Note: the PDK is modified. The flow below ran on ASAP7 with modified .lib files, in which the cells' delays, pin capacitances and power were randomly rescaled. The results are therefore not those of the original ASAP7. The other PDK files (.lef, .gds, wire RC) are unchanged.

`src/rtl/ahb_pkg.sv`:
```
// Shared encodings and helpers for the three-master AHB arbiter.
// Master encodings match the address/control mux select.
package ahb_pkg;

    typedef enum logic [1:0] {
        MASTER1 = 2'b00,
        MASTER2 = 2'b01,
        MASTER3 = 2'b10
    } master_e;

    localparam logic [1:0] HTRANS_IDLE = 2'b00;
    localparam logic [1:0] HTRANS_BUSY = 2'b01;
    localparam logic [1:0] HTRANS_NSEQ = 2'b10;
    localparam logic [1:0] HTRANS_SEQ  = 2'b11;

    // Grant vector bit order is {master3, master2, master1}.
    function automatic logic [2:0] master_onehot(input logic [1:0] m);
        case (m)
            2'b00:   return 3'b001;
            2'b01:   return 3'b010;
            2'b10:   return 3'b100;
            default: return 3'b000;
        endcase
    endfunction

    // Next master in rotation order 1 -> 2 -> 3 -> 1.
    function automatic logic [1:0] rr_next(input logic [1:0] m);
        return (m == 2'b10) ? 2'b00 : m + 2'b01;
    endfunction

endpackage

```
`src/rtl/ahb_bus_arbiter_if.sv`:
```
// Request/grant bundle between the bus masters and the arbiter.
// The master modport is the requesting side; the slave modport is the arbiter.
interface ahb_bus_arbiter_if;

    logic       hbusreq1;
    logic       hbusreq2;
    logic       hbusreq3;
    logic       hlock1;
    logic       hlock2;
    logic       hlock3;
    logic [1:0] htrans;
    logic       hready;
    logic       hgrant1;
    logic       hgrant2;
    logic       hgrant3;
    logic [1:0] hmaster;
    logic [1:0] hmaster_d;
    logic       hmastlock;

    modport master (
        output hbusreq1, hbusreq2, hbusreq3,
        output hlock1, hlock2, hlock3,
        output htrans, hready,
        input  hgrant1, hgrant2, hgrant3,
        input  hmaster, hmaster_d, hmastlock
    );

    modport slave (
        input  hbusreq1, hbusreq2, hbusreq3,
        input  hlock1, hlock2, hlock3,
        input  htrans, hready,
        output hgrant1, hgrant2, hgrant3,
        output hmaster, hmaster_d, hmastlock
    );

endinterface

```
`src/rtl/ahb_rr_pick.sv`:
```
// Combinational round-robin picker: first eligible requester after 'last',
// wrapping 3 -> 1. Masters flagged in 'excl' are skipped.
module ahb_rr_pick
    import ahb_pkg::*;
(
    input  logic [2:0] req,
    input  logic [1:0] last,
    input  logic [2:0] excl,
    output logic [1:0] win,
    output logic       any_req
);

    logic [2:0] elig;
    logic [1:0] idx;

    assign elig = req & ~excl;

    // NOTE: every variable written here gets a default first, so no path leaves
    // one unassigned and no latch is inferred; blocking assignment is correct
    // because idx is reused as a running cursor within the same evaluation.
    always_comb begin
        win     = MASTER1;
        any_req = 1'b0;
        idx     = rr_next(last);
        for (int i = 0; i < 3; i++) begin
            if (!any_req && elig[idx]) begin
                win     = idx;
                any_req = 1'b1;
            end
            idx = rr_next(idx);
        end
    end

endmodule

```
`src/rtl/ahb_bus_arbiter.sv`:
```
// Three-master AHB arbiter: round-robin with lock, hready-gated handover and a
// hold-count starvation guard. Drives address-phase and data-phase owner selects.
module ahb_bus_arbiter
    import ahb_pkg::*;
#(
    parameter master_e DEFAULT_MASTER = MASTER1,
    parameter int      MAX_HOLD       = 16,
    parameter int      CNT_W          = 5
) (
    input  logic                hclk,
    input  logic                hresetn,
    ahb_bus_arbiter_if.slave    bus
);

    master_e            grant_q;
    master_e            grant_d;
    master_e            last_q;
    master_e            last_d;
    master_e            hmaster_q;
    master_e            hmaster_d_q;
    master_e            winner;
    logic               hmastlock_q;
    logic [CNT_W-1:0]   hold_cnt;
    logic [CNT_W-1:0]   hold_d;

    logic [2:0]         req;
    logic [2:0]         lock;
    logic [2:0]         owner_vec;
    logic [2:0]         excl;
    logic [1:0]         win;
    logic               any_req;
    logic               owner_lock;
    logic               window;
    logic               beat;
    logic               hold_full;
    logic               others_req;

    assign req       = {bus.hbusreq3, bus.hbusreq2, bus.hbusreq1};
    assign lock      = {bus.hlock3, bus.hlock2, bus.hlock1};
    assign owner_vec = master_onehot(grant_q);

    assign owner_lock = lock[grant_q];
    assign window     = bus.hready && !owner_lock && (bus.htrans != HTRANS_BUSY);
    assign beat       = (bus.htrans == HTRANS_NSEQ) || (bus.htrans == HTRANS_SEQ);
    assign hold_full  = (hold_cnt >= CNT_W'(MAX_HOLD));
    assign others_req = |(req & ~owner_vec);

    // A long-running owner steps aside only when someone else is waiting.
    assign excl = (hold_full && others_req) ? owner_vec : 3'b000;

    ahb_rr_pick u_pick (
        .req     (req),
        .last    (last_q),
        .excl    (excl),
        .win     (win),
        .any_req (any_req)
    );

    assign winner = any_req ? master_e'(win) : DEFAULT_MASTER;

    always_comb begin
        grant_d = grant_q;
        last_d  = last_q;
        hold_d  = hold_cnt;
        if (bus.hready) begin
            if (window && (winner != grant_q)) begin
                grant_d = winner;
                last_d  = winner;
                hold_d  = '0;
            end else if (beat && !hold_full) begin
                hold_d = hold_cnt + CNT_W'(1);
            end
        end
    end

    // NOTE: reset is synchronous, so it is tested inside the clocked block and
    // every register, including the rotation pointer, gets an explicit value;
    // sequential state always uses non-blocking assignment so all registers
    // sample pre-edge values.
    always_ff @(posedge hclk) begin
        if (!hresetn) begin
            grant_q     <= DEFAULT_MASTER;
            last_q      <= MASTER3;
            hold_cnt    <= '0;
            hmaster_q   <= DEFAULT_MASTER;
            hmaster_d_q <= DEFAULT_MASTER;
            hmastlock_q <= 1'b0;
        end else begin
            grant_q  <= grant_d;
            last_q   <= last_d;
            hold_cnt <= hold_d;
            if (bus.hready) begin
                hmaster_q   <= grant_q;
                hmaster_d_q <= hmaster_q;
                hmastlock_q <= owner_lock;
            end
        end
    end

    assign {bus.hgrant3, bus.hgrant2, bus.hgrant1} = owner_vec;
    assign bus.hmaster   = hmaster_q;
    assign bus.hmaster_d = hmaster_d_q;
    assign bus.hmastlock = hmastlock_q;

    grant_legal: assert property (@(posedge hclk) disable iff (!hresetn)
        grant_q != 2'b11);

    owner_legal: assert property (@(posedge hclk) disable iff (!hresetn)
        (hmaster_q != 2'b11) && (hmaster_d_q != 2'b11));

endmodule

```
`src/flat_wrapper.sv`:
```
// flat-port wrapper written by rule: the top's interface ports become plain ports
module ahb_bus_arbiter_flat import ahb_pkg::*;
#(
    parameter master_e DEFAULT_MASTER = MASTER1,
    parameter int      MAX_HOLD       = 16,
    parameter int      CNT_W          = 5
)
  (hclk, hresetn, bus_hbusreq1, bus_hbusreq2, bus_hbusreq3, bus_hlock1, bus_hlock2, bus_hlock3, bus_htrans, bus_hready, bus_hgrant1, bus_hgrant2, bus_hgrant3, bus_hmaster, bus_hmaster_d, bus_hmastlock);
  ahb_bus_arbiter_if bus_i ();
  input  logic hclk;
  input  logic hresetn;
  input wire logic [$bits(bus_i.hbusreq1)-1:0] bus_hbusreq1;
  input wire logic [$bits(bus_i.hbusreq2)-1:0] bus_hbusreq2;
  input wire logic [$bits(bus_i.hbusreq3)-1:0] bus_hbusreq3;
  input wire logic [$bits(bus_i.hlock1)-1:0] bus_hlock1;
  input wire logic [$bits(bus_i.hlock2)-1:0] bus_hlock2;
  input wire logic [$bits(bus_i.hlock3)-1:0] bus_hlock3;
  input wire logic [$bits(bus_i.htrans)-1:0] bus_htrans;
  input wire logic [$bits(bus_i.hready)-1:0] bus_hready;
  output wire logic [$bits(bus_i.hgrant1)-1:0] bus_hgrant1;
  output wire logic [$bits(bus_i.hgrant2)-1:0] bus_hgrant2;
  output wire logic [$bits(bus_i.hgrant3)-1:0] bus_hgrant3;
  output wire logic [$bits(bus_i.hmaster)-1:0] bus_hmaster;
  output wire logic [$bits(bus_i.hmaster_d)-1:0] bus_hmaster_d;
  output wire logic [$bits(bus_i.hmastlock)-1:0] bus_hmastlock;
  assign bus_i.hbusreq1 = bus_hbusreq1;
  assign bus_i.hbusreq2 = bus_hbusreq2;
  assign bus_i.hbusreq3 = bus_hbusreq3;
  assign bus_i.hlock1 = bus_hlock1;
  assign bus_i.hlock2 = bus_hlock2;
  assign bus_i.hlock3 = bus_hlock3;
  assign bus_i.htrans = bus_htrans;
  assign bus_i.hready = bus_hready;
  assign bus_hgrant1 = bus_i.hgrant1;
  assign bus_hgrant2 = bus_i.hgrant2;
  assign bus_hgrant3 = bus_i.hgrant3;
  assign bus_hmaster = bus_i.hmaster;
  assign bus_hmaster_d = bus_i.hmaster_d;
  assign bus_hmastlock = bus_i.hmastlock;
  ahb_bus_arbiter #(.DEFAULT_MASTER(DEFAULT_MASTER), .MAX_HOLD(MAX_HOLD), .CNT_W(CNT_W)) u_core (.hclk(hclk), .hresetn(hresetn), .bus(bus_i));
endmodule
```
`config.mk`:
```
export PLATFORM = asap7
export DESIGN_NAME = ahb_bus_arbiter_flat
export DESIGN_NICKNAME = d
export VERILOG_FILES = /design/src/rtl/ahb_pkg.sv /design/src/rtl/ahb_bus_arbiter_if.sv /design/src/rtl/ahb_rr_pick.sv /design/src/rtl/ahb_bus_arbiter.sv /design/src/flat_wrapper.sv
export SDC_FILE = /design/constraint.sdc
export NUM_CORES = 1
export LEC_CHECK = 0
export ABC_AREA = 0
export BC_NLDM_LIB_FILES = /design/modified/asap7sc7p5t_AO_RVT_FF_nldm_211120.lib /design/modified/asap7sc7p5t_INVBUF_RVT_FF_nldm_220122.lib /design/modified/asap7sc7p5t_OA_RVT_FF_nldm_211120.lib /design/modified/asap7sc7p5t_SIMPLE_RVT_FF_nldm_211120.lib /design/modified/asap7sc7p5t_SEQ_RVT_FF_nldm_220123.lib
export BUFFER_PORTS_ARGS = -buffer_cell BUFx2_ASAP7_75t_R
export CAP_MARGIN = 20
export CORE_ASPECT_RATIO = 1.1
export CORE_UTILIZATION = 43
export CORNER = BC
export CTS_CLUSTER_SIZE = 28
export DETAILED_ROUTE_END_ITERATION = 6
export PLACE_DENSITY = 0.66
export REMOVE_ABC_BUFFERS = 1
export SLEW_MARGIN = 20
export SYNTH_ARGS = -nofsm -noshare
export SYNTH_HDL_FRONTEND = slang
export SYNTH_SLANG_ARGS = --single-unit
```
`constraint.sdc`:
```
# times in ps, capacitances in fF
create_clock -name hclk -period 420 [get_ports hclk]
set_input_delay 126 -clock hclk [delete_from_list [all_inputs] [get_ports hclk]]
set_output_delay 126 -clock hclk [all_outputs]
set_load 10 [all_outputs]
```
`asap7_excerpts/config.mk`:
```
# Some lines of asap7/config.mk
# A value set with ?= is a default, which the design's own settings replace.
export DONT_USE_CELLS          = *x1p*_ASAP7* *xp*_ASAP7*
export DONT_USE_CELLS          += SDF* ICG*
export IO_PLACER_H             ?= M4
export IO_PLACER_V             ?= M5
export MIN_ROUTING_LAYER       ?= M2
export MIN_CLK_ROUTING_LAYER   ?= M4
export MAX_ROUTING_LAYER       ?= M7
```
`asap7_excerpts/tech.lef`:
```
# Some lines of asap7/lef/asap7_tech_1x_201209.lef
LAYER M2
  TYPE ROUTING ;
  DIRECTION HORIZONTAL ;
  WIDTH 0.018 ;
  PITCH 0.045 0.036 ;
END M2
LAYER M3
  TYPE ROUTING ;
  DIRECTION VERTICAL ;
  PITCH 0.036 ;
  WIDTH 0.018 ;
END M3
LAYER M4
  TYPE ROUTING ;
  DIRECTION HORIZONTAL ;
  PITCH 0.048 ;
  WIDTH 0.024 ;
END M4
LAYER M5
  TYPE ROUTING ;
  DIRECTION VERTICAL ;
  PITCH 0.048 ;
  WIDTH 0.024 ;
END M5
LAYER M6
  TYPE ROUTING ;
  DIRECTION HORIZONTAL ;
  PITCH 0.064 ;
  WIDTH 0.032 ;
END M6
LAYER M7
  TYPE ROUTING ;
  DIRECTION VERTICAL ;
  PITCH 0.064 ;
  WIDTH 0.032 ;
  TYPE ROUTING ;
  DIRECTION VERTICAL ;
END M7
# Some lines of asap7/lef/asap7sc7p5t_28_R_1x_220121a.lef
SITE asap7sc7p5t
  CLASS CORE ;
  SIZE 0.054 BY 0.270 ;
END asap7sc7p5t
```
`asap7_excerpts/setRC.tcl`:
```
# Some lines of asap7/setRC.tcl
# kohm/um and fF/um, for estimates until the routed wires are extracted.
set_layer_rc -layer M2 -resistance 4.62311E-02 -capacitance 1.84542E-01
set_layer_rc -layer M3 -resistance 3.63251E-02 -capacitance 1.53955E-01
set_layer_rc -layer M4 -resistance 2.03083E-02 -capacitance 1.89434E-01
set_layer_rc -layer M5 -resistance 1.93005E-02 -capacitance 1.71593E-01
set_layer_rc -layer M6 -resistance 1.18619E-02 -capacitance 1.76146E-01
set_layer_rc -layer M7 -resistance 1.25311E-02 -capacitance 1.47030E-01
set_wire_rc -signal -resistance 3.23151E-02 -capacitance 1.73323E-01
set_wire_rc -clock -resistance 5.13971E-02 -capacitance 1.44549E-01
```
`asap7_excerpts/modified/cells.lib`:
```
/* modified .lib: these are not the original PDK's values */
/* An excerpt, not the whole library; the values are the modified ones that the flow read. It holds,
   for a selection of cell families, the type with the most instances after synthesis (run 1). Some
   cells of the worst setup path after layout (run 1) are included. Some of that path's arcs have
   their delay table, with only the index points near the path's slews and loads. Of an arc's
   conditions, only those that set its delay on the path are kept. Further tables are examples, with
   their first few index points only. Units and nominal conditions, the same in each file, are given
   once. Other cells, attributes and tables are omitted. */
/* /design/modified/asap7sc7p5t_AO_RVT_FF_nldm_211120.lib (modified) */
library (asap7sc7p5t_AO_RVT_FF_nldm_211120) {
  delay_model : table_lookup;
  capacitive_load_unit (1,ff);
  leakage_power_unit : "1pW";
  time_unit : "1ps";
  voltage_unit : "1V";
  nom_voltage : 0.77;
  lu_table_template (delay_template_7x7_x1) {
    variable_1 : input_net_transition;
    variable_2 : total_output_net_capacitance;
  }
  cell (AO21x1_ASAP7_75t_R) {
    area : 0.08748;
    leakage_power () {
      value : 150.088;
    }
    pin (Y) {
      direction : output;
      function : "(A1 * A2) + (B)";
      max_capacitance : 46.08;
    }
    pin (A1) {
      direction : input;
      capacitance : 0.520807;
    }
    pin (A2) {
      direction : input;
      capacitance : 0.532705;
    }
    pin (B) {
      direction : input;
      capacitance : 0.532949;
    }
  }
  cell (AOI221x1_ASAP7_75t_R) {
    area : 0.20412;
    pin (Y) {
      direction : output;
      function : "(!A1 * !B1 * !C) + (!A1 * !B2 * !C) + (!A2 * !B1 * !C) + (!A2 * !B2 * !C)";
      max_capacitance : 46.08;
      timing () {
        related_pin : "B2";
        timing_sense : negative_unate;
        timing_type : combinational;
        when : "(A1 * !A2 * B1 * !C)";
        cell_fall (delay_template_7x7_x1) {
          index_1 ("5, 10");
          index_2 ("2.88, 5.76, 11.52");
          values ( \
            "21.4993, 34.5335, 60.5003", \
            "22.5862, 35.6435, 61.6256" \
          );
        }
      }
    }
    pin (A1) {
      direction : input;
      capacitance : 0.819557;
    }
    pin (A2) {
      direction : input;
      capacitance : 0.780956;
    }
    pin (B1) {
      direction : input;
      capacitance : 0.821569;
    }
    pin (B2) {
      direction : input;
      capacitance : 0.787246;
    }
    pin (C) {
      direction : input;
      capacitance : 0.800806;
    }
  }
}
/* /design/modified/asap7sc7p5t_INVBUF_RVT_FF_nldm_220122.lib (modified) */
library (asap7sc7p5t_INVBUF_RVT_FF_nldm_211120) {
  lu_table_template (delay_template_7x7_x1) {
    variable_1 : input_net_transition;
    variable_2 : total_output_net_capacitance;
  }
  cell (BUFx2_ASAP7_75t_R) {
    area : 0.0729;
    leakage_power () {
      value : 155.692;
    }
    pin (Y) {
      direction : output;
      function : "A";
      max_capacitance : 92.16;
      timing () {
        related_pin : "A";
        timing_sense : positive_unate;
        timing_type : combinational;
        cell_rise (delay_template_7x7_x1) {
          index_1 ("5, 10");
          index_2 ("2.88, 5.76, 11.52");
          values ( \
            "13.0254, 16.5523, 23.2259", \
            "14.3464, 17.8755, 24.5479" \
          );
        }
      }
    }
    pin (A) {
      direction : input;
      capacitance : 0.484715;
    }
  }
  cell (INVx1_ASAP7_75t_R) {
    area : 0.04374;
    leakage_power () {
      value : 54.7952;
    }
    pin (Y) {
      direction : output;
      function : "!A";
      max_capacitance : 46.08;
      timing () {
        related_pin : "A";
        timing_sense : negative_unate;
        timing_type : combinational;
        cell_rise (delay_template_7x7_x1) {
          index_1 ("5, 10");
          index_2 ("0.72, 1.44, 2.88");
          values ( \
            "4.83918, 6.67921, 10.2823", \
            "6.21629, 8.24607, 11.8329" \
          );
        }
      }
    }
    pin (A) {
      direction : input;
      capacitance : 0.670042;
    }
  }
}
/* /design/modified/asap7sc7p5t_OA_RVT_FF_nldm_211120.lib (modified) */
library (asap7sc7p5t_OA_RVT_FF_nldm_211120) {
  lu_table_template (delay_template_7x7_x1) {
    variable_1 : input_net_transition;
    variable_2 : total_output_net_capacitance;
  }
  power_lut_template (power_template_7x7_x1) {
    variable_1 : input_transition_time;
    variable_2 : total_output_net_capacitance;
  }
  cell (OA211x2_ASAP7_75t_R) {
    area : 0.11664;
    leakage_power () {
      value : 135.14;
    }
    pin (Y) {
      direction : output;
      function : "(A1 * B * C) + (A2 * B * C)";
      max_capacitance : 92.16;
      internal_power () {
        related_pin : "C";
        when : "(!A1 * A2 * B)";
        rise_power (power_template_7x7_x1) {
          index_1 ("5, 10");
          index_2 ("1.44, 2.88, 5.76");
          values ( \
            "0.164472, 0.168772, 0.17539", \
            "0.162947, 0.167101, 0.173776" \
          );
        }
      }
    }
    pin (A1) {
      direction : input;
      capacitance : 0.422109;
    }
    pin (A2) {
      direction : input;
      capacitance : 0.444927;
    }
    pin (B) {
      direction : input;
      capacitance : 0.340873;
    }
    pin (C) {
      direction : input;
      capacitance : 0.348864;
    }
  }
  cell (OA21x2_ASAP7_75t_R) {
    area : 0.10206;
    pin (Y) {
      direction : output;
      function : "(A1 * B) + (A2 * B)";
      max_capacitance : 92.16;
      timing () {
        related_pin : "A1";
        timing_sense : positive_unate;
        timing_type : combinational;
        cell_rise (delay_template_7x7_x1) {
          index_1 ("10, 20");
          index_2 ("1.44, 2.88, 5.76");
          values ( \
            "13.8037, 15.8467, 19.3427", \
            "16.0653, 18.0873, 21.5762" \
          );
        }
      }
    }
    pin (A1) {
      direction : input;
      capacitance : 0.482318;
    }
    pin (A2) {
      direction : input;
      capacitance : 0.505822;
    }
    pin (B) {
      direction : input;
      capacitance : 0.49633;
    }
  }
}
/* /design/modified/asap7sc7p5t_SIMPLE_RVT_FF_nldm_211120.lib (modified) */
library (asap7sc7p5t_SIMPLE_RVT_FF_nldm_250407) {
  lu_table_template (delay_template_7x7) {
    variable_1 : input_net_transition;
    variable_2 : total_output_net_capacitance;
  }
  power_lut_template (power_template_7x7) {
    variable_1 : input_transition_time;
    variable_2 : total_output_net_capacitance;
  }
  cell (AND3x1_ASAP7_75t_R) {
    area : 0.08748;
    cell_leakage_power : 96.0786;
    leakage_power () {
      value : 96.0786;
    }
    pin (Y) {
      direction : output;
      function : "(A * B * C)";
      max_capacitance : 46.08;
    }
    pin (A) {
      direction : input;
      capacitance : 0.731721;
    }
    pin (B) {
      direction : input;
      capacitance : 0.685941;
    }
    pin (C) {
      direction : input;
      capacitance : 0.722867;
    }
  }
  cell (AND5x1_ASAP7_75t_R) {
    area : 0.11664;
    pin (Y) {
      direction : output;
      function : "(A * B * C * D * E)";
      max_capacitance : 368.64;
      timing () {
        related_pin : "D";
        timing_sense : positive_unate;
        timing_type : combinational;
        cell_fall (delay_template_7x7) {
          index_1 ("20, 40, 80, 160");
          index_2 ("5.76, 11.52");
          values ( \
            "33.9477, 47.6511", \
            "39.6668, 53.365", \
            "47.7178, 61.4805", \
            "59.1808, 72.9279" \
          );
        }
      }
    }
    pin (A) {
      direction : input;
      capacitance : 0.633675;
    }
    pin (B) {
      direction : input;
      capacitance : 0.583564;
    }
    pin (C) {
      direction : input;
      capacitance : 0.581981;
    }
    pin (D) {
      direction : input;
      capacitance : 0.58162;
    }
    pin (E) {
      direction : input;
      capacitance : 0.627654;
    }
  }
  cell (NAND2x1_ASAP7_75t_R) {
    area : 0.08748;
    cell_leakage_power : 83.9762;
    leakage_power () {
      value : 83.9762;
    }
    pin (Y) {
      direction : output;
      function : "(!A) + (!B)";
      max_capacitance : 46.08;
      timing () {
        related_pin : "A";
        timing_sense : negative_unate;
        timing_type : combinational;
        cell_rise (delay_template_7x7) {
          index_1 ("5, 10");
          index_2 ("0.72, 1.44");
          values ( \
            "8.76308, 11.0256", \
            "10.6152, 12.8913" \
          );
        }
      }
      internal_power () {
        related_pin : "B";
        rise_power (power_template_7x7) {
          index_1 ("5, 10");
          index_2 ("0.72, 1.44");
          values ( \
            "0.277121, 0.302983", \
            "0.252751, 0.275189" \
          );
        }
      }
    }
    pin (A) {
      direction : input;
      capacitance : 1.00345;
    }
    pin (B) {
      direction : input;
      capacitance : 1.00491;
    }
  }
  cell (NOR2x1_ASAP7_75t_R) {
    area : 0.08748;
    cell_leakage_power : 60.5522;
    leakage_power () {
      value : 60.5522;
    }
    pin (Y) {
      direction : output;
      function : "(!A * !B)";
      max_capacitance : 46.08;
      timing () {
        related_pin : "A";
        timing_sense : negative_unate;
        timing_type : combinational;
        cell_rise (delay_template_7x7) {
          index_1 ("5, 10, 20");
          index_2 ("0.72, 1.44, 2.88");
          values ( \
            "5.97205, 7.63477, 10.8868", \
            "7.04476, 8.76055, 12.0289", \
            "8.42676, 10.4725, 14.1041" \
          );
        }
      }
    }
    pin (A) {
      direction : input;
      capacitance : 0.827974;
    }
    pin (B) {
      direction : input;
      capacitance : 0.839184;
    }
  }
  cell (OR2x2_ASAP7_75t_R) {
    area : 0.08748;
    pin (Y) {
      direction : output;
      function : "(A) + (B)";
      max_capacitance : 92.16;
      timing () {
        related_pin : "A";
        timing_sense : positive_unate;
        timing_type : combinational;
        cell_rise (delay_template_7x7) {
          index_1 ("20, 40, 80");
          index_2 ("1.44, 2.88");
          values ( \
            "23.2945, 26.2074", \
            "28.5799, 31.5504", \
            "35.6347, 38.7634" \
          );
        }
      }
    }
    pin (A) {
      direction : input;
      capacitance : 0.637272;
    }
    pin (B) {
      direction : input;
      capacitance : 0.634967;
    }
  }
  cell (OR4x2_ASAP7_75t_R) {
    area : 0.11664;
    cell_leakage_power : 152.586;
    leakage_power () {
      value : 152.586;
    }
    pin (Y) {
      direction : output;
      function : "(A) + (B) + (C) + (D)";
      max_capacitance : 92.16;
    }
    pin (A) {
      direction : input;
      capacitance : 0.729218;
    }
    pin (B) {
      direction : input;
      capacitance : 0.681507;
    }
    pin (C) {
      direction : input;
      capacitance : 0.678968;
    }
    pin (D) {
      direction : input;
      capacitance : 0.698984;
    }
  }
  cell (XNOR2x2_ASAP7_75t_R) {
    area : 0.16038;
    cell_leakage_power : 154.365;
    leakage_power () {
      value : 154.365;
    }
    pin (Y) {
      direction : output;
      function : "(A * B) + (!A * !B)";
      max_capacitance : 92.16;
      timing () {
        related_pin : "A";
        timing_sense : non_unate;
        timing_type : combinational;
        cell_rise (delay_template_7x7) {
          index_1 ("5, 10, 20");
          index_2 ("1.44, 2.88, 5.76");
          values ( \
            "30.4809, 33.814, 39.798", \
            "32.1793, 35.5203, 41.4984", \
            "35.152, 38.4887, 44.4822" \
          );
        }
      }
    }
    pin (A) {
      direction : input;
      capacitance : 0.974016;
    }
    pin (B) {
      direction : input;
      capacitance : 0.912906;
    }
  }
}
/* /design/modified/asap7sc7p5t_SEQ_RVT_FF_nldm_220123.lib (modified) */
library (asap7sc7p5t_SEQ_RVT_FF_nldm_220123) {
  lu_table_template (delay_template_7x7) {
    variable_1 : input_net_transition;
    variable_2 : total_output_net_capacitance;
  }
  power_lut_template (passive_power_template_7x1) {
    variable_1 : input_transition_time;
  }
  cell (DFFHQNx1_ASAP7_75t_R) {
    area : 0.2916;
    leakage_power () {
      value : 207.963;
    }
    pin (QN) {
      direction : output;
      function : "IQN";
      max_capacitance : 46.08;
      timing () {
        related_pin : "CLK";
        timing_sense : non_unate;
        timing_type : rising_edge;
        cell_rise (delay_template_7x7) {
          index_1 ("5, 10");
          index_2 ("0.72, 1.44");
          values ( \
            "26.6664, 29.2981", \
            "27.909, 30.5092" \
          );
        }
      }
    }
    pin (CLK) {
      direction : input;
      capacitance : 0.454149;
      internal_power () {
        when : "(!D * !QN)";
        fall_power (passive_power_template_7x1) {
          index_1 ("5, 10");
          values ( \
            "0.70804, 0.702325" \
          );
        }
      }
    }
    pin (D) {
      direction : input;
      capacitance : 0.540574;
    }
    ff (IQN,IQNN) {
      clocked_on : "CLK";
      next_state : "!D";
    }
  }
}
```
(results with the modified .lib)
* Word level (Yosys, flattened, before mapping)
Index checks and enable logic that the tools add are counted.
** Word-level totals
- Register bits after elaboration :: 14
- Latch bits :: 0
- RAM bits :: 0
- ROM bits :: 0
- Bits of input ports :: 11
- Output and inout bits :: 8
- Logic and storage cells :: 67
- Memories :: 0
** Operators by class
- $add $sub $neg :: 4
- Multiply operators :: 0
- Divide/modulo/power cells :: 0
- Magnitude comparators :: 5
- Equality and inequality tests :: 9
- Shift-type cells :: 0
- Multiplexer cells :: 22
- Bitwise logic cells :: 4
- Reduce and logical (&&, ||, !) cells :: 17
** Operators with widths (count)
- $mux W2 :: 7
- $eq A2 B2 Y1 const B :: 6
- $lt A2 B3 Y1 const B :: 4
- $mux W5 :: 2
- $pmux W3 S3 :: 1
- $bmux W1 S2 :: 4
- $logic_and A1 B1 Y1 :: 7
- $mux W1 :: 7
- $add A2 B1 Y2 const B :: 3
- $and A3 B3 Y3 :: 2
- $not A3 Y3 :: 2
- $add A5 B1 Y5 const B :: 1
- $ge A5 B5 Y1 const B :: 1
- $logic_not A1 Y1 :: 4
- $reduce_and A2 Y1 :: 2
- $mux W3 :: 1
- $reduce_or A3 Y1 :: 1
- $eq A2 B1 Y1 const B :: 1
- $logic_not A2 Y1 :: 1
- $ne A2 B1 Y1 const B :: 1
- $ne A2 B2 Y1 :: 1
- $reduce_bool A2 Y1 :: 1
- $logic_or A1 B1 Y1 :: 1

* Logic depth before layout (Yosys ltp)
Gate-level depths: netlist (run 1).
- Depth after elaboration :: 23
- Mapped depth :: 7
- Gate-level depth less buffers :: 6

* Hierarchy
A second synthesis (run 1) with hierarchy kept.
** Second synthesis, totals
- Cell total of the unflattened synthesis :: 100
- Area, all modules :: 12.233 um^2
** Modules (own cells, without submodules)
- ahb_bus_arbiter :: instances 1, cells each 86, area an instance 10.891 um^2
- ahb_rr_pick :: instances 1, cells each 14, area an instance 1.341 um^2

* Least setup slack after synthesis (run 1)
OpenSTA, ideal clock, no wires.
- Path kind :: input port to flip-flop
- Start :: in bus_hbusreq2
- End :: reg u_core.last_q[1]
- Setup time :: 8.3 ps
- Arrival :: 288.1 ps
- Required time :: 411.7 ps
- Path slack :: 123.6 ps
- Cell stages on the path :: 7
- Buffers on the path :: 1
- Cell sequence :: BUFx6f -> OA211x2 -> AOI211x1 -> OR5x1 -> AO31x2 -> AND5x1 -> OR3x2
** On the way
- Cells in the longest elaborated chain, start to end :: 19
- Elaborated cells between the ends (all ways) :: 26
- Classes of those cells :: 1 x eq/ne; 14 x mux; 3 x bitwise; 8 x reduce/logical
** RTL lines
- from (decl) :: RTL line flat_wrapper.sv:13 : input wire logic [$bits(bus_i.hbusreq2)-1:0] bus_hbusreq2;
- $and A3 B3 Y3 :: RTL line ahb_bus_arbiter.sv:46 : assign others_req = |(req & ~owner_vec);
- $reduce_or A3 Y1 :: RTL line ahb_bus_arbiter.sv:46
- $logic_and A1 B1 Y1 :: RTL line ahb_bus_arbiter.sv:49 : assign excl = (hold_full && others_req) ? owner_vec : 3'b000;
- $mux W3 :: RTL line ahb_bus_arbiter.sv:49
- $not A3 Y3 :: RTL line ahb_rr_pick.sv:16 : assign elig = req & ~excl;
- $and A3 B3 Y3 * :: RTL line ahb_rr_pick.sv:16
- $bmux W1 S2 :: RTL line ahb_rr_pick.sv:26 : if (!any_req && elig[idx]) begin
- $mux W1 (implied by the code) :: RTL line ahb_rr_pick.sv:26
- [3 not listed]
- $mux W1 :: RTL line ahb_rr_pick.sv:26
- $logic_not A1 Y1 :: RTL line ahb_rr_pick.sv:26
- $logic_and A1 B1 Y1 :: RTL line ahb_rr_pick.sv:26
- $mux W2 or $mux W1 (tied branches) :: RTL line ahb_rr_pick.sv:26
- $mux W2 * :: RTL line ahb_bus_arbiter.sv:59 : assign winner = any_req ? master_e'(win) : DEFAULT_MASTER;
- $ne A2 B2 Y1 :: RTL line ahb_bus_arbiter.sv:66 : if (window && (winner != grant_q)) begin
- $logic_and A1 B1 Y1 :: RTL line ahb_bus_arbiter.sv:66
- $reduce_and A2 Y1 (no line)
- to (signal assigned) :: RTL line ahb_bus_arbiter.sv:90 : last_q <= last_d;
- to (decl) :: RTL line ahb_bus_arbiter.sv:17 : master_e last_q;
Every way passes the cells marked *; elsewhere a longest branch is shown, timed or not. The select of a mux whose other input is x is not followed.
A chain may end at the register's enable or synchronous reset.

* Final worst setup path (run 1)
Ends and elaborated chain as after synthesis.

* Cells and area after synthesis (run 1), for the excerpt's cell types
** Instances and area
- INVx1 :: count 14, area 0.612 um^2
- DFFHQNx1 :: count 13, area 3.791 um^2
- NAND2x1 :: count 8, area 0.700 um^2
- BUFx2 :: count 7, area 0.510 um^2
- OA211x2 :: count 6, area 0.700 um^2
- AND3x1 :: count 6, area 0.525 um^2
- AO21x1 :: count 3, area 0.262 um^2
- NOR2x1 :: count 3, area 0.262 um^2
- XNOR2x2 :: count 2, area 0.321 um^2
- OR4x2 :: count 2, area 0.233 um^2
- OA21x2 :: count 2, area 0.204 um^2
- AOI221x1 :: count 1, area 0.204 um^2
- AND5x1 :: count 1, area 0.117 um^2
- OR2x2 :: count 1, area 0.087 um^2
- types not in the excerpt (18) :: count 28, area 3.426 um^2
- total :: count 97, area 11.956 um^2

* Cell delays on the worst setup path of the routed design (run 1)
With extracted wires. A load is pins plus wire; the timer also models wire resistance, so a delay can differ from the table's value at that load.
** Start of the path
- Path kind :: input port to flip-flop
- Input arrival :: 126.0 ps
** Arcs
- BUFx2 :: timing arc A->Y, edges rise->rise, input wire delay 0.0 ps, slew at the input 0.1 ps, load capacitance 7.33 fF, arc delay 16.8 ps, arrival at the output 142.8 ps
- OR2x2 :: timing arc A->Y, edges rise->rise, input wire delay 0.4 ps, slew at the input 22.1 ps, load capacitance 0.85 fF, arc delay 22.6 ps, arrival at the output 165.8 ps
- AND4x2 :: timing arc D->Y, edges rise->rise, input wire delay 0.1 ps, slew at the input 8.0 ps, load capacitance 1.28 fF, arc delay 26.8 ps, arrival at the output 192.7 ps
- OA21x2 :: timing arc A1->Y, edges rise->rise, input wire delay 0.1 ps, slew at the input 12.1 ps, load capacitance 1.12 fF, arc delay 13.8 ps, arrival at the output 206.6 ps
- AOI221x1 :: timing arc B2->Y, edges rise->fall, input wire delay 0.2 ps, slew at the input 6.3 ps, load capacitance 5.81 fF, arc delay 34.6 ps, arrival at the output 241.4 ps
- AND5x1 :: timing arc D->Y, edges fall->fall, input wire delay 0.8 ps, slew at the input 71.9 ps, load capacitance 1.44 fF, arc delay 35.7 ps, arrival at the output 277.9 ps
- OR3x2 :: timing arc C->Y, edges fall->fall, input wire delay 0.1 ps, slew at the input 11.3 ps, load capacitance 0.62 fF, arc delay 29.6 ps, arrival at the output 307.6 ps
** End of the path
- Arrival :: 307.7 ps
- Required time :: 443.0 ps
- Path slack :: 135.3 ps

(results with the modified .lib)
==> results of run 1 <==
[power by group through the flow]
| stage | sequential, mW | clock (mW) | combinational (mW) |
|---|---|---|---|
| 5_1_grt | 0.0494 | 0.0239 | 0.0211 |
| 2_1_floorplan | 0.0505 | 0 | 0.0147 |
| 3_5_place_dp | 0.0507 | 0 | 0.0203 |
| 6_report | 0.0493 | 0.0219 | 0.0202 |
| 4_1_cts | 0.0493 | 0.0224 | 0.0203 |
| 3_3_place_gp | 0.0507 | 0 | 0.0200 |
[synth_stat cells]
library cell	number
NOR2x1	3
AO221x1	1
OA21x2	2
AND5x1	1
AOI211x1	1
AND2x2	4
AOI21x1	2
DFFHQNx1	13
NAND2x1	8
AND4x1	2
AO31x2	1
OAI21x1	2
OR5x1	1
AND3x1	6
INVx3	1
AO221x2	1
BUFx6f	3
OA211x2	6
OR3x2	1
INVx5	1
BUFx2	7
AO22x1	2
AND4x2	1
AO21x1	3
XOR2x2	1
INVx1	14
OR4x2	2
NAND2x2	1
OR3x1	2
OR2x2	1
AOI221x1	1
XNOR2x2	2
[worst max-delay path, stage by stage]
cell and delay [ps]:
BUFx2 17, OR2x2 23, AND4x2 27, OA21x2 14
AOI221x1 35, AND5x1 36, OR3x2 30
[kinds of logic after synthesis]
group / after synthesis / share of synthesized area
and+or+nand+nor: 33 / 0.2622
xor gates and xnor gates: 3 / 0.04024
AOI/OAI and AO/OA: 22 / 0.2354
DFF: 13 / 0.3171
buffers and inverters: 26 / 0.1451
[cell type report]
cell class | count | area (um^2)
clock buffer | 4 | 0.2916
tap | 40 | 1.166
multi-input combinational | 58 | 6.430
fill | 159 | 13.05
sequential | 13 | 3.791
timing repair buffer | 18 | 1.312
inverter | 16 | 0.7873
[how the worst max path moves through the flow]
stage                                          to  cells after the start
detailed placement  u_core.last_q[1]$_SDFFE_PN1P_                      7
global route        u_core.last_q[1]$_SDFFE_PN1P_                      7
finish              u_core.last_q[1]$_SDFFE_PN1P_                      7
floorplan           u_core.last_q[1]$_SDFFE_PN1P_                      6
global placement    u_core.last_q[1]$_SDFFE_PN1P_                      7
CTS                 u_core.last_q[1]$_SDFFE_PN1P_                      7
[state kept, by name (all words and copies together), names as in the netlist]
| signal | cells |
|---|---|
| u_core.grant_q | 1 |
| u_core.bus.hmaster_d | 2 |
| u_core.last_q | 2 |
| u_core.hold_cnt | 5 |
| u_core.bus.hmastlock | 1 |
| u_core.bus.hmaster | 2 |
[per-stage QoR]
stage	total power [mW]	instance area (um^2)	std cells
after detailed placement	0.07099	13.49	145
after floorplan	0.06527	11.01	87
after global placement	0.07069	13.49	145
after CTS	0.09197	13.78	149
after global routing	0.09443	13.78	149
final	0.09138	13.78	149
[metal layers]
| metal | track usage | share of wire |
|---|---|---|
| M4 | 0.01727 | 0.075 |
| M7 | 0 | 0 |
| M3 | 0.09187 | 0.48 |
| M2 | 0.1106 | 0.37 |
| M5 | 0.03002 | 0.065 |
| M6 | 0 | 0 |
==> impl_metrics.env, run 1 <==
export IMPL_outcome="completed"
export IMPL_share_comb_of_total_power=0.221
export IMPL_drt_wl_total_um=199
export IMPL_r2r_slack_ps=198
export IMPL_fp_coreArea_um2=26.83
export IMPL_hold_ws_ps=38.06
export IMPL_m4WireLength_um=15
export IMPL_timing_rr_start="u_core.last_q[0]$_SDFFE_PN0P_"
export IMPL_fin_setup_tns_ps=0
export IMPL_cts_tree="done"
export IMPL_grt_max_degree=14
export IMPL_hold_class="reg -> reg"
export IMPL_ys_seq_elements=13
export IMPL_syn_inst=97
export IMPL_synth_top_area_share=0.3171
export IMPL_cts_hold_buf=0
export IMPL_start_util=0.4457
export IMPL_hold_viol_final=0
export IMPL_ys_warn_count=1
export IMPL_min_delay_path_depth=2
export IMPL_hp_start="u_core.hold_cnt[1]$_SDFFE_PN0P_"
export IMPL_endpoint_kind="register"
export IMPL_max_cap_violations=0
export IMPL_numCtsBuffers=3
export IMPL_p_switching_mw=0.02782
export IMPL_seq_area_frac_synth=0.3171
export IMPL_dieHeight_um=7.530
export IMPL_dp_slack_ps=104.8
export IMPL_cts_max_level=1
export IMPL_reg2reg_depth=6
export IMPL_cp_required_ps=443
export IMPL_io_pins=19
export IMPL_finalSetupViolCount=0
export IMPL_via_count=872
export IMPL_crit_arrival_ps=308
export IMPL_total_leakage_power_nw=11.43
export IMPL_via_per_inst=5.852
export IMPL_max_freq_mhz=3512
export IMPL_min_period_ps=284.7
export IMPL_synth_largest_area_cell="DFFHQNx1"
export IMPL_start_kind="input port"
export IMPL_first_pass_iters=2
export IMPL_gr_total_overflow=0
export IMPL_r2r_end="u_core.last_q[1]$_SDFFE_PN1P_"
export IMPL_cts_resized_gates=0
export IMPL_ant_nets=0
export IMPL_rsz0062_at_grt="no"
export IMPL_io_buffers=18
export IMPL_clock_latency_ps=25
export IMPL_p_per_area_nw_per_um2=6632
export IMPL_ir_drop_uv=3005
export IMPL_syn2layout_area_growth_pct=15.24
export IMPL_relSlewSlack=0.7754
export IMPL_power_share_clock=0.239
export IMPL_final_cell_mix="BUFx2 (22), INVx1 (14), DFFHQNx1 (13)"
export IMPL_die_x_um=7.027
export IMPL_synth_distinct_cells=32
export IMPL_cts_clk_slew_worst_paths_ps=14
export IMPL_grt_usage=0.05044
export IMPL_path_max_fanout=9
export IMPL_drc=0
export IMPL_dp_hpwl_um=158.8
export IMPL_fin_worst_skew_ps=1.623
export IMPL_die_area_um2=52.91
export IMPL_place_gp_congestion=0.4771
export IMPL_layout_setup_ws_ps=135.3
export IMPL_drt_iter0_drc=6
export IMPL_worst_slew_pin_slew_ps=71.88
export IMPL_drv_slew=0
export IMPL_drive_gt1_frac=0.4312
export IMPL_critical_path_startpoint="bus_hbusreq2"
export IMPL_intPower_mw=0.06355
export IMPL_avgSynthCellArea_um2=0.1233
export IMPL_fin_util=0.5136
export IMPL_clockBufferDepth=2
export IMPL_p_sw_frac=0.3044
export IMPL_final_common_cell="BUFx2"
export IMPL_period_share=0.6779
export IMPL_hold_end="u_core.hold_cnt[1]$_SDFFE_PN0P_"
export IMPL_wl_m3_um=95
export IMPL_cts_post_setup_buffers_inserted=0
export IMPL_synth_area_leaders="DFFHQNx1 (32%), NAND2x1 (5.9%), OA211x2 (5.9%)"
export IMPL_placementRows=20
export IMPL_clock_sinks=13
export IMPL_grt_pass1_wl_um=353
export IMPL_syn_area_um2=11.96
export IMPL_diodes=0
export IMPL_grt_pass1_vias=830
export IMPL_wl_per_cell_um=1.336
export IMPL_final_nets=121
export IMPL_p_seq_frac=0.540
export IMPL_drt_m2_wl_um=74
export IMPL_path_class="in -> reg"
export IMPL_ctsRootBufferMaster="BUFx2"
(Power assumes the default switching activity.)
==> inputs of run 2 (changes only) <==
ABC_AREA = 1   (was 0)
PLACE_DENSITY = 0.65   (was 0.66)
clock period = 270 ps   (was 420 ps; I/O delays follow)
(results with the modified .lib)
==> run 2 against run 1 <==
Effect of this change:
- combinational power rose to 3.2 times the previous value
- sequential power rose by 64%
- count of clock-buffer cells in the layout fell by 1
- area after synthesis rose by 22%
- critical path depth rose by 10
- sequential cell count did not move
- clock power rose by 55%
- first-iteration DRC count rose by 67%
- die area rose by 16%
- sequential share of layout area fell by 4.8 points
- synthesized cell count rose by 37%
==> impl_metrics.env, run 2 <==
export IMPL_dieHeight_um=8.113
export IMPL_first_pass_iters=2
export IMPL_endpoint_kind="register"
export IMPL_fp_coreArea_um2=32.72
export IMPL_cp_required_ps=289
export IMPL_start_kind="input port"
export IMPL_placementRows=22
export IMPL_diodes=0
export IMPL_min_period_ps=236.3
export IMPL_synth_largest_area_cell="DFFHQNx1"
export IMPL_ctsRootBufferMaster="BUFx2"
export IMPL_largest_register="u_core.hold_cnt"
export IMPL_die_area_um2=61.31
export IMPL_via_count=979
export IMPL_fin_util=0.5098
export IMPL_grt_pass1_vias=939
export IMPL_period_share=0.8752
export IMPL_grt_max_degree=14
export IMPL_seq_area_frac_synth=0.2595
export IMPL_min_delay_path_depth=2
export IMPL_avgSynthCellArea_um2=0.1098
export IMPL_cts_max_level=1
export IMPL_cts_tree="done"
export IMPL_synthAdderAreaFrac=0
export IMPL_via_per_inst=5.153
export IMPL_p_per_area_nw_per_um2=10780
export IMPL_place_gp_congestion=0.4570
export IMPL_synth_distinct_cells=24
export IMPL_dp_cells=186
export IMPL_ant_nets=0
export IMPL_synth_commonest_cells="NOR2x1 (27), INVx1 (26), OAI21x1 (16)"
export IMPL_final_nets=158
export IMPL_worst_slew_pin_slew_ps=48.46
export IMPL_synth_simple_area_share=0.3363
export IMPL_clock_sinks=13
export IMPL_synth_compound_area_frac=0.2066
export IMPL_ys_seq_elements=13
export IMPL_drive_gt1_frac=0.2877
export IMPL_hold_class="reg -> reg"
export IMPL_syn_inst=133
export IMPL_ir_drop_uv=5310
export IMPL_fin_worst_skew_ps=1.417
export IMPL_drv_slew=0
export IMPL_dp_hpwl_um=183.7
export IMPL_final_common_cell="NOR2x1"
export IMPL_final_cell_mix="NOR2x1 (27), INVx1 (26), BUFx2 (21)"
export IMPL_reg2reg_depth=17
export IMPL_relSlewSlack=0.8485
export IMPL_max_cap_violations=0
export IMPL_clock_latency_ps=25
export IMPL_syn_area_um2=14.61
export IMPL_cts_hold_buf=0
export IMPL_ys_warn_count=1
export IMPL_path_max_fanout=8
export IMPL_synth_area_leaders="DFFHQNx1 (26%), NOR2x1 (16%), OAI21x1 (13%)"
export IMPL_die_x_um=7.557
export IMPL_drt_wl_total_um=218
export IMPL_fin_setup_tns_ps=0
export IMPL_clockBufferDepth=2
export IMPL_synth_xor_area_share=0.03293
export IMPL_syn2layout_area_growth_pct=14.17
export IMPL_path_class="in -> reg"
export IMPL_synth_ff_type="DFFHQNx1"
export IMPL_numCtsBuffers=3
export IMPL_largest_reg_flops=5
export IMPL_synth_top_area_share=0.2595
export IMPL_io_pins=19
export IMPL_max_freq_mhz=4232
export IMPL_grt_usage=0.04635
export IMPL_crit_arrival_ps=256
export IMPL_async_flop_share=0
export IMPL_drc=0
export IMPL_rsz0062_at_grt="no"
export IMPL_gr_total_overflow=0
export IMPL_start_util=0.4465
export IMPL_finalSetupViolCount=0
export IMPL_post_synth_top_count_cell="NOR2x1"
export IMPL_drt_iter0_drc=10
export IMPL_cts_post_setup_buffers_inserted=0
export IMPL_wl_per_cell_um=1.147
export IMPL_grt_pass1_wl_um=372
export IMPL_io_buffers=18
export IMPL_synth_comb_area_leader="simple AND/OR/NAND/NOR gates"
export IMPL_total_leakage_power_nw=13.24
export IMPL_cts_clk_slew_worst_paths_ps=15
export IMPL_instances_no_fill=190
export IMPL_hold_viol_final=0
export IMPL_outcome="completed"
export IMPL_cts_resized_gates=0
-- run 2: cell types whose count changed after synthesis, sizes merged, moves of 2 or more --
cell   previous run  this run
AO22              2         0
NOR2              3        28
OAI21             2        16
AND2              4         1
NOR3              0         5
OR4               2         0
OR3               3         0
INV              16        32
AOI21             2         0
AND4              3         0
-- run 2: worst max-delay path, cell delays in order --
cell and delay [ps]:
BUFx2 11, OAI21x1 6, INVx1 7, OAI21x1 9, OAI21x1 17, NAND2x2 11, NAND2x2 16, NOR2x1 8
OAI21x1 8, INVx2 7, NOR3x1 9, NOR2x1 8, OAI21x1 22, INVx3 10, OAI21x1 8, NOR2x1 8
INVx2 5
-- run 2: path summary, 6_finish.rpt --
path	slack, ps	end	startpoint
worst max register to register	34	u_core.last_q[1]$_SDFFE_PN1P_	u_core.grant_q[1]$_SDFFE_PN0P_
worst max-delay path	34	u_core.last_q[1]$_SDFFE_PN1P_	bus_hbusreq3
worst min-delay path	41	u_core.bus.hmaster_d[1]$_SDFFE_PN0P_	u_core.bus.hmaster_d[1]$_SDFFE_PN0P_
worst min register to register	41	u_core.bus.hmaster_d[1]$_SDFFE_PN0P_	u_core.bus.hmaster_d[1]$_SDFFE_PN0P_
-- run 2: area by class of cell --
class | instances | area, um^2
Sequential cell | 13 | 3.791
Inverter | 32 | 1.604
Multi-Input combinational cell | 79 | 8.413
Tap cell | 44 | 1.283
Clock buffer | 3 | 0.2187
Clock inverter | 1 | 0.05832
Timing Repair Buffer | 18 | 1.312
Fill cell | 187 | 16.04
-- run 2: logic make-up after synthesis --
logic type	Yosys count
simple gates	50
flops	13
compound gates	26
xor+xnor	3
buf+inv	41
-- run 2: metal layers --
metal / GRT usage / wire, um
M7: 0 / 0
M6: 0 / 0
M5: 0.02576 / 13
M4: 0.01068 / 10
M3: 0.09123 / 101
M2: 0.09831 / 93
-- run 2: through the flow --
step | worst slack, ps | hold WS [ps] | power, mW | cell area (um^2)
5_1_grt | 22.63 | 41.95 | 0.1860 | 16.68
6_report | 33.70 | 40.58 | 0.1798 | 16.68
3_3_place_gp | 4.887 | 40.05 | 0.1479 | 16.40
3_5_place_dp | 2.438 | 40.08 | 0.1486 | 16.40
4_1_cts | 33.38 | 40.62 | 0.1809 | 16.68
2_1_floorplan | 27.46 | 40.59 | 0.1372 | 13.81
-- run 2: where the power goes --
group | internal [mW] | switching (mW) | leakage [nW]
Sequential | 0.0760 | 0.00488 | 2.88
Combinational | 0.0214 | 0.0435 | 10.1
Clock | 0.0110 | 0.0229 | 0.288
